### src/rtl/mux_scan_sequencer.sv
// Scans a latched 4-bit word through a 4:1 mux select, holding each index DWELL cycles.
// Optional build macro SCAN_MSB_FIRST_EN reverses the select order (3,2,1,0).
module mux_scan_sequencer #(
    parameter int DWELL = 1,
    parameter int CNT_W = 8
) (
    input  logic       clk,
    input  logic       rst_n,
    input  logic       in_valid,
    input  logic [3:0] in_data,
    output logic       in_ready,
    input  logic       abort,
    output logic [3:0] W,
    output logic [1:0] S,
    output logic       sample,
    output logic       busy,
    output logic       done
);

    typedef enum logic [1:0] {
        ST_IDLE = 2'd0,
        ST_SCAN = 2'd1,
        ST_DONE = 2'd2
    } state_t;

    localparam logic [CNT_W-1:0] DWELL_LAST = CNT_W'(DWELL - 1);
    // With a one-cycle dwell every new index is sampled immediately.
    localparam logic             FIRST_HIT  = (DWELL == 1);

`ifdef SCAN_MSB_FIRST_EN
    localparam logic [1:0] FIRST_IDX = 2'd3;
    localparam logic [1:0] LAST_IDX  = 2'd0;
`else
    localparam logic [1:0] FIRST_IDX = 2'd0;
    localparam logic [1:0] LAST_IDX  = 2'd3;
`endif

    state_t           r_state, w_state_nxt;
    logic [CNT_W-1:0] r_dwell, w_dwell_nxt;
    logic [3:0]       r_w, w_w_nxt;
    logic [1:0]       r_s, w_s_nxt, w_s_step;
    logic             r_sample, w_sample_nxt;
    logic             r_busy, w_busy_nxt;
    logic             r_done, w_done_nxt;
    logic             w_accept, w_dwell_end;

`ifdef SCAN_MSB_FIRST_EN
    assign w_s_step = r_s - 2'd1;
`else
    assign w_s_step = r_s + 2'd1;
`endif

    assign in_ready    = (r_state == ST_IDLE);
    assign w_accept    = in_valid & in_ready;
    assign w_dwell_end = (r_dwell == DWELL_LAST);

    always_ff @(posedge clk or negedge rst_n) begin
        if (!rst_n) begin
            r_state  <= ST_IDLE;
            r_dwell  <= '0;
            r_w      <= '0;
            r_s      <= '0;
            r_sample <= 1'b0;
            r_busy   <= 1'b0;
            r_done   <= 1'b0;
        end else begin
            r_state  <= w_state_nxt;
            r_dwell  <= w_dwell_nxt;
            r_w      <= w_w_nxt;
            r_s      <= w_s_nxt;
            r_sample <= w_sample_nxt;
            r_busy   <= w_busy_nxt;
            r_done   <= w_done_nxt;
        end
    end

    always_comb begin
        w_state_nxt = r_state;
        case (r_state)
            ST_IDLE: if (w_accept) w_state_nxt = ST_SCAN;
            ST_SCAN: begin
                if (abort)                                w_state_nxt = ST_IDLE;
                else if (w_dwell_end && r_s == LAST_IDX)  w_state_nxt = ST_DONE;
            end
            ST_DONE: w_state_nxt = ST_IDLE;
            default: w_state_nxt = ST_IDLE;
        endcase
    end

    // Registered outputs are computed one cycle ahead so sample lines up with S.
    always_comb begin
        w_w_nxt      = r_w;
        w_s_nxt      = r_s;
        w_dwell_nxt  = r_dwell;
        w_sample_nxt = 1'b0;
        w_busy_nxt   = (w_state_nxt != ST_IDLE);
        w_done_nxt   = (w_state_nxt == ST_DONE);
        case (r_state)
            ST_IDLE: begin
                if (w_accept) begin
                    w_w_nxt      = in_data;
                    w_s_nxt      = FIRST_IDX;
                    w_dwell_nxt  = '0;
                    w_sample_nxt = FIRST_HIT;
                end
            end
            ST_SCAN: begin
                if (abort) begin
                    w_dwell_nxt = '0;
                end else if (w_dwell_end) begin
                    w_dwell_nxt = '0;
                    if (r_s != LAST_IDX) begin
                        w_s_nxt      = w_s_step;
                        w_sample_nxt = FIRST_HIT;
                    end
                end else begin
                    w_dwell_nxt  = r_dwell + CNT_W'(1);
                    w_sample_nxt = ((r_dwell + CNT_W'(1)) == DWELL_LAST);
                end
            end
            default: w_dwell_nxt = '0;
        endcase
    end

    assign W      = r_w;
    assign S      = r_s;
    assign sample = r_sample;
    assign busy   = r_busy;
    assign done   = r_done;

endmodule

### config.mk
export PLATFORM = ihp-sg13g2
export DESIGN_NAME = mux_scan_sequencer
export DESIGN_NICKNAME = d
export VERILOG_FILES = /design/src/rtl/mux_scan_sequencer.sv
export SDC_FILE = /design/constraint.sdc
export NUM_CORES = 1
export LEC_CHECK = 0
export BUFFER_PORTS_ARGS = -buffer_cell sg13g2_buf_4
export CAP_MARGIN = 0
export CORE_AREA = 18 18 81 84
export CTS_CLUSTER_SIZE = 8
export DETAILED_ROUTE_END_ITERATION = 8
export DIE_AREA = 0 0 99 102
export GPL_TIMING_DRIVEN = 0
export PLACE_DENSITY = 0.63
export SETUP_SLACK_MARGIN = 0.15
export SLEW_MARGIN = 40
export SYNTH_ARGS = -nofsm -noshare
export SYNTH_HDL_FRONTEND = slang
export SYNTH_SLANG_ARGS = --single-unit
### constraint.sdc
create_clock -name clk -period 1.1 [get_ports clk]
set_input_delay 0.22 -clock clk [delete_from_list [all_inputs] [get_ports clk]]
set_output_delay 0.22 -clock clk [all_outputs]
set_load 0.05 [all_outputs]
==> qor.csv, run 1 <==
metric,value,unit
timing.rr.start,r_dwell[2],
grt_pass1_vias,698,
critical-path-top-delay-family,simple AND/OR/NAND/NOR gates,
slowest_stage,and4_2,
r2r_end,S[0],
drv_fanout,0,
cts_max_level,2,
yosys.area.top_type,dfrbpq_1,
post-route-util,0.509,
via_per_inst,5.77,
regArea,894,µm²
ir_drop,0.00333,V
critPathCaptureType,flop,
fin_skew,11.1,ps
antenna_found_initial,0,
io_pins,18,
drt_iter0_drc,22,
clock.fmax,1080,MHz
area_growth,31.1,%
portBuffers,17,
die_h,102,µm
place_inst,106,
drt_first_pass_iters,4,
synth_commonest_cells,"dfrbpq_1, a21oi_1, nand2_1, o21ai_1, inv_1",
clock_latency,200,ps
finalWorstSetupSlack,178,ps
synth_area_leaders,"dfrbpq_1, a21oi_1, mux2_1",
tightestPinTransition,235,ps
synthesis.area,1560,µm²
start_kind,flop,
multi_input_area,650,µm²
path_buf_inv,1,
finalSetupViolCount,0,
synth.avg_cell_area,18.3,µm²
grt_overflow,0,
yosys_warnings,1,
finalSetupTns,0,ps
yosysMostFrequentCell,dfrbpq_1,
slew_violations,0,
rsz0062_at_grt,yes,
path_class,reg2reg,
root_buffer,buf_2,
drive_gt1_frac,0.331,
drc,0,
p_leak,0.132,µW
slew_headroom,0.906,
grt_start_max_net_pins,9,
hold_violations,0,
synthCells,85,
floorplan.initialDensity,0.388,
antennaDiodeCount,0,
cts_hold_buf,0,
stdcell_count,127,
grt_pass1_wl,4.32,mm
critPathMaxFanout,5,
clk_transition_reported_paths,70,ps
nFillCells,248,
gp_congestion,0.454,
die_area,10100,µm²
die_w,99,µm
drt-total-wl,2.87,mm
synth_top_area_frac,0.566,
clock_sinks,18,
core_area,4010,µm²
dp_slack,-16.4,ps
rows,17,
cpPeakStageDelay,230,ps
hold_class,in2async,
synth_ff_type,dfrbpq_1,
wl_per_cell,22.6,µm
finalCritPeriodShare,0.838,
ant_nets,0,
ctsLongestPathBuffers,2,
cts_buffers,5,
cp_data_required_time,1180,ps
layout_min_cycle_time,922,ps
power_density,971,nW/µm²
nNetsFinal,134,
synth_fp_nets,93,
r2r_slack,180,ps
tap-cell-count,0,
yosysUniqueCellTypes,19,
crit_chain,buf_1 > nor4_2 > and4_2 > a21oi_2 > mux2_1,
grt_use_total,0.0408,
worstPathArrival,1000,ps
synth-seq-cells,18,
reg2regPathDepth,5,
drv_cap,0,
place_hpwl,1.99,mm
cts_tree,done,
status,"complete, no violations",
yosysSeqAreaShare,0.566,
vias,733,
[flip-flops by register name, summed over array words and instances (netlist names)]
signal / count
S: 2
r_state: 1
done: 1
W: 4
sample: 1
r_dwell: 8
busy: 1
[power by group]
| group | internal [µW] | switching, µW | total (µW) |
|---|---|---|---|
| sequential | 1050 | 53.2 | 1100 |
| combinational | 256 | 364 | 621 |
| clock | 106 | 152 | 258 |
| total | 1410 | 570 | 1980 |
[what timing repair did]
item / CTS / global route
endpoints found under the setup margin: 9 / 8
resized for setup: 7 / 6
endpoints found under the hold margin: 0 / 0
pin swaps: 2 / 7
gates cloned: 0 / 0
setup buffers: 1 / 12
[layout by cell type, fill, tap and decap left out, types with 2 or more instances in the layout]
cell type  synthesis  final
nand2_1           10      9
nor2_2             0      2
buf_2              0      5
inv_1              6      8
nor4_2             2      2
nand3_1            2      2
nor2b_1            3      3
mux2_1             5      5
nand4_1            4      4
buf_1              0     17
a21oi_1           12     11
and2_1             2      2
buf_4              1     18
dfrbpq_1          18     11
o21ai_1            8      8
dfrbpq_2           0      7
nor3_1             2      2
and4_2             2      2
[routing by layer]
metal / part of all wire / routed length, µm / global-route usage
Metal5: 0 / 0 / 0
Metal4: 0.0073 / 21 / 0
Metal3: 0.44 / 1260 / 0.0632
Metal2: 0.55 / 1590 / 0.104
[worst max path at each step]
stage / from / end / slack, ps / depth (start not counted)
finish: r_dwell[2] / S[0] / 180 / 5
global route: r_dwell[2] / r_dwell[7] / 120 / 4
CTS: r_dwell[2] / sample / 150 / 4
detailed placement: done / sample / -20 / 6
global placement: r_dwell[0] / sample / 130 / 4
floorplan: done / W[0] / 180 / 3
[cell type report]
class / instances / area share
Multi-Input combinational cell: 60 / 0.318
Buffer: 1 / 0.00711
Inverter: 6 / 0.0160
Clock inverter: 2 / 0.00533
Sequential cell: 18 / 0.438
Timing Repair Buffer: 34 / 0.189
Clock buffer: 6 / 0.0258
[logic make-up after synthesis]
family / Yosys count / share of synthesized area
buffers and inverters: 7 / 0.0303
DFF: 18 / 0.566
muxes: 5 / 0.0583
AOI/OAI and AO/OA: 21 / 0.125
and+or+nand+nor: 34 / 0.220
[stage by stage]
stage               hold slack (ps)  area [µm²]  power [µW]
detailed placement              304        1840        1720
CTS                             201        1930        1990
finish                          209        2040        1980
global route                    187        2040        2070
global placement                297        1810        1710
floorplan                       302        1570        1490
Power figures use the tool's default switching activity.
==> run 2: changes to the inputs <==
Settings changed: PLACE_DENSITY 0.63 to 0.65.
Clock period 1.1 ns to 0.84 ns, I/O delays scaled along.
==> qor.csv, run 2 (same netlist as run 1, synthesis figures left out) <==
metric,value,unit,change
placed_cell_area,1870,µm²,was 1840 µm²
root_buffer,buf_2,,unchanged
portBuffers,17,,unchanged
largest_register_ffs,8,,unchanged
cts_hold_buf,0,,unchanged
stdcell_count,146,,was 127
io_pins,18,,unchanged
cp_data_required_time,910,ps,was 1180 ps
critPathCaptureType,flop,,unchanged
wl_metal2,2.09,mm,was 1.59 mm
rows,17,,unchanged
critPathMaxFanout,5,,unchanged
drv_cap,0,,unchanged
ant_nets,0,,unchanged
grt_overflow,0,,unchanged
area_growth,63.1,%,was 31.1%
grt_use_total,0.0503,,was 0.0408
drt-total-wl,3.53,mm,was 2.87 mm
clock_latency,190,ps,was 200 ps
layout_min_cycle_time,946,ps,was 922 ps
tightestPinTransition,233,ps,was 235 ps
place_inst,106,,unchanged
path_class,reg2reg,,unchanged
p_leak,0.117,µW,was 0.132 µW
hold_class,in2async,,unchanged
final_common_cell,buf_1,,was buf_4
start_kind,flop,,unchanged
ctsLongestPathBuffers,2,,unchanged
via_per_inst,5.66,,was 5.77
regMostFlops,r_dwell,,unchanged
drt_iter0_drc,73,,was 22
path_buf_inv,0,,was 1
grt_pass1_vias,802,,was 698
post-route-util,0.633,,was 0.509
rsz0062_at_grt,yes,,unchanged
cts_buffers,5,,unchanged
finalWorstSetupSlack,-106,ps,was 178 ps
slew_violations,0,,unchanged
gp_congestion,0.455,,was 0.454
wl_metal4,41,µm,was 21 µm
drc,0,,unchanged
antennaDiodeCount,0,,unchanged
slew_headroom,0.907,,was 0.906
tap-cell-count,0,,unchanged
ir_drop,0.00540,V,was 0.00333 V
cts_max_level,2,,unchanged
p_total,3080,µW,was 1980 µW
core_area,4010,µm²,unchanged
clk_transition_reported_paths,60,ps,was 70 ps
finalCritPeriodShare,1.13,,was 0.838
failed_checks,negative setup slack,,
path_depth,4,,was 5
vias,827,,was 733
dr_wl_metal3,1.40,mm,was 1.26 mm
power_density,1210,nW/µm²,was 971 nW/µm²
finalSetupTns,-554,ps,was 0 ps
grt_start_max_net_pins,9,,unchanged
drt_first_pass_iters,4,,unchanged
mostFrequentLayoutCells,"buf_1, buf_8, dfrbpq_2",,"was buf_4, buf_1, dfrbpq_1, a21oi_1, nand2_1"
die_area,10100,µm²,unchanged
clock_sinks,18,,unchanged
slowest_stage,and4_2,,unchanged
antenna_found_initial,0,,unchanged
cpPeakStageDelay,240,ps,was 230 ps
worstPathArrival,1020,ps,was 1000 ps
fin_skew,4.55,ps,was 11.1 ps
hold_violations,0,,unchanged
reg2regPathDepth,4,,was 5
nNetsFinal,153,,was 134
wl_per_cell,24.2,µm,was 22.6 µm
die_w,99,µm,unchanged
place_hpwl,2.04,mm,was 1.99 mm
status,"finished, violations left",,"was complete, no violations"
drive_gt1_frac,0.479,,was 0.331
die_h,102,µm,unchanged
finalSetupViolCount,12,,was 0
clock.fmax,1060,MHz,was 1080 MHz
cts_tree,done,,unchanged
fin_area,2540,µm²,was 2040 µm²
grt_pass1_wl,5.46,mm,was 4.32 mm
drv_fanout,0,,unchanged
critical-path-top-delay-family,simple AND/OR/NAND/NOR gates,,unchanged
crit_chain,nor4_2 > and4_2 > a21oi_1 > mux2_1,,was buf_1 > nor4_2 > and4_2 > a21oi_2 > mux2_1
floorplan.initialDensity,0.388,,unchanged
run 2: layer usage:
layer   up-vias  GRT usage  part of all wire
Metal5        -          0                 0
Metal4        0          0             0.012
Metal3       10     0.0725              0.40
Metal2      384      0.135              0.59
Metal1      433          -                 -
run 2: per-stage QoR:
stage               hold WS (ps)  worst slack (ps)
floorplan                    265             -80.7
global placement             293             -83.3
detailed placement           306              -227
CTS                          160             -84.6
global route                 134              -148
finish                       165              -106
run 2: final cells by class:
type | instances | area [µm²]
clock inverter | 2 | 10.9
inverter | 6 | 32.7
clock buffer | 6 | 52.6
timing repair buffer | 53 | 816
fill | 207 | 1470
sequential | 18 | 911
buffer | 1 | 23.6
multi-input combinational | 60 | 691
run 2: final timing paths:
| kind | start | endpoint | slack [ps] |
|---|---|---|---|
| max | r_dwell[7] | S[0] | -110 |
| min | rst_n | r_state[0] | 170 |
| max reg2reg | r_dwell[7] | S[0] | -110 |
| min reg2reg | S[1] | S[1] | 310 |
| max in group asynchronous | rst_n | sample | 380 |
| min in group clk | in_data[0] | W[0] | 170 |
run 2: what timing repair did:
item	CTS	global route
setup endpoints to repair	24	28
setup buffers	22	10
gates resized for setup	34	20
pin swaps	11	14
run 2: report_power, final:
| part | total (µW) | internal [µW] | switching (µW) |
|---|---|---|---|
| sequential | 1510 | 1400 | 104 |
| clock | 333 | 139 | 194 |
| combinational | 1240 | 682 | 561 |
==> run 3: changes to the inputs <==
Settings changed: ABC_AREA set to 1.
==> qor.csv, run 3 <==
metric,value,unit,change
placed_cell_area,1810,µm²,was 1870 µm²
nNetsFinal,151,,was 153
drv_cap,0,,unchanged
yosysMostFrequentCell,nand2_1,,was dfrbpq_1
final_common_cell,buf_1,,unchanged
drv_fanout,0,,unchanged
synth_top_area_frac,0.576,,was 0.566
portBuffers,17,,unchanged
core_area,4010,µm²,unchanged
path_class,reg2reg,,unchanged
worstPathArrival,1040,ps,was 1020 ps
post-route-util,0.564,,was 0.633
drt_first_pass_iters,4,,unchanged
timing.rr.start,r_dwell[1],,was r_dwell[7]
critPathCaptureType,flop,,unchanged
place_hpwl,1.96,mm,was 2.04 mm
mostFrequentLayoutCells,"buf_1, nand2_1, dfrbpq_2",,"was buf_1, buf_8, dfrbpq_2"
synth_fp_nets,100,,was 93
cts_hold_buf,0,,unchanged
tightestPinTransition,222,ps,was 233 ps
synth_ff_type,dfrbpq_1,,unchanged
ant_nets,0,,unchanged
start_kind,flop,,unchanged
r2r_end,r_dwell[7],,was S[0]
failed_checks,negative setup slack,,unchanged
clock_sinks,18,,unchanged
cts_tree,done,,unchanged
rows,17,,unchanged
area_growth,47.7,%,was 63.1%
clock.fmax,1050,MHz,was 1060 MHz
via_per_inst,5.34,,was 5.66
fin_area,2260,µm²,was 2540 µm²
io_pins,18,,unchanged
antenna_found_initial,0,,unchanged
largest_register_ffs,8,,unchanged
drive_gt1_frac,0.479,,about the same
rsz0062_at_grt,yes,,unchanged
ctsLongestPathBuffers,2,,unchanged
yosys.area.top_type,dfrbpq_1,,unchanged
antennaDiodeCount,0,,unchanged
synth_area_leaders,"dfrbpq_1, nand2_1, mux2_1",,"was dfrbpq_1, a21oi_1, mux2_1"
wl_per_cell,21.1,µm,was 24.2 µm
reg2regPathDepth,6,,was 4
clk_transition_reported_paths,60,ps,about the same
drc,0,,unchanged
grt_use_total,0.0468,,was 0.0503
floorplan.initialDensity,0.382,,was 0.388
synthCells,92,,was 85
p_leak,0.128,µW,was 0.117 µW
finalCritPeriodShare,1.14,,was 1.13
vias,769,,was 827
synth_commonest_cells,"nand2_1, dfrbpq_1, inv_1, nand3_1",,"was dfrbpq_1, a21oi_1, nand2_1, o21ai_1, inv_1"
finalSetupViolCount,10,,was 12
slew_headroom,0.912,,was 0.907
cp_data_required_time,920,ps,was 910 ps
grt_overflow,0,,unchanged
hold_violations,0,,unchanged
regMostFlops,r_dwell,,unchanged
die_w,99,µm,unchanged
tap-cell-count,0,,unchanged
clock_latency,200,ps,was 190 ps
grt_pass1_vias,787,,was 802
ir_drop,0.0113,V,was 0.00540 V
dp_slack,-186,ps,was -227 ps
synth-seq-cells,18,,unchanged
gp_congestion,0.473,,was 0.455
grt_start_max_net_pins,9,,unchanged
hold_class,in2async,,unchanged
drt_iter0_drc,54,,was 73
cts_buffers,5,,unchanged
yosysSeqAreaShare,0.576,,was 0.566
die_area,10100,µm²,unchanged
finalWorstSetupSlack,-116,ps,was -106 ps
fin_skew,4.92,ps,was 4.55 ps
synthesis.area,1530,µm²,was 1560 µm²
die_h,102,µm,unchanged
root_buffer,buf_2,,unchanged
grt_pass1_wl,4.84,mm,was 5.46 mm
drt-total-wl,3.03,mm,was 3.53 mm
critPathMaxFanout,4,,was 5
r2r_slack,-120,ps,was -110 ps
status,"finished, violations left",,unchanged
yosysUniqueCellTypes,18,,was 19
slew_violations,0,,unchanged
layout_min_cycle_time,956,ps,was 946 ps
synth.avg_cell_area,16.6,µm²,was 18.3 µm²
yosys_warnings,1,,unchanged
power_density,1420,nW/µm²,was 1210 nW/µm²
cts_max_level,2,,unchanged
-- run 3: stage by stage --
| stage | hold WS, ps | setup TNS, ps | power, µW | instances |
|---|---|---|---|---|
| 3_5_place_dp | 311 | -1730 | 2460 | 112 |
| 6_report | 150 | -571 | 3210 | 144 |
| 2_1_floorplan | 265 | -612 | 2100 | 92 |
| 3_3_place_gp | 301 | -1190 | 2440 | 109 |
| 5_1_grt | 116 | -1270 | 3360 | 144 |
| 4_1_cts | 145 | -390 | 3070 | 132 |
-- run 3: routing by layer --
metal   part of all wire  track usage  wire length [µm]
Metal4             0.044            0               133
Metal3              0.42       0.0713              1270
Metal5                 0            0                 0
Metal2              0.54        0.121              1640
-- run 3: power breakdown --
part	total [µW]	internal, µW	switching, µW
Sequential	1580	1460	114
Combinational	1300	657	642
Clock	339	139	200
-- run 3: worst max-delay path by stage --
stage	start	to	slack, ps	cells past startpoint
4_1_cts	r_dwell[0]	r_dwell[7]	-90	5
5_1_grt	r_dwell[1]	r_dwell[7]	-180	6
6_report	r_dwell[1]	r_dwell[7]	-120	6
3_3_place_gp	in_valid	r_dwell[5]	-180	5
2_1_floorplan	done	S[1]	-100	6
3_5_place_dp	in_valid	r_dwell[5]	-190	5
-- run 3: repair_timing --
item                       in CTS  in global routing
resized for setup              30                 15
setup buffers                  12                 12
pin swaps                       8                  9
setup endpoints to repair      25                 28
-- run 3: worst max-delay path: stages (launching register included) --
cell      delay (ps)
dfrbpq_2         210
nand3_1          130
nor3_2           180
nand3_1          130
nand2_1           50
nand3_1           90
nand2_1           50
-- run 3: cell families (layout without fill, tap and decap cells) --
kind of cell | Yosys count | after routing | synth area share
multiplexers | 4 | 4 | 0.0474
AO/OA/AOI/OAI | 11 | 11 | 0.0663
flip-flops | 18 | 18 | 0.576
AND/OR/NAND/NOR | 45 | 45 | 0.257
buffers and inverters | 14 | 66 | 0.0533
-- run 3: final cells by class --
class	count	area, µm²
Multi-Input combinational cell	60	617
Clock buffer	6	52.6
Clock inverter	2	10.9
Fill cell	214	1750
Timing Repair Buffer	44	582
Sequential cell	18	909
Inverter	14	90.7
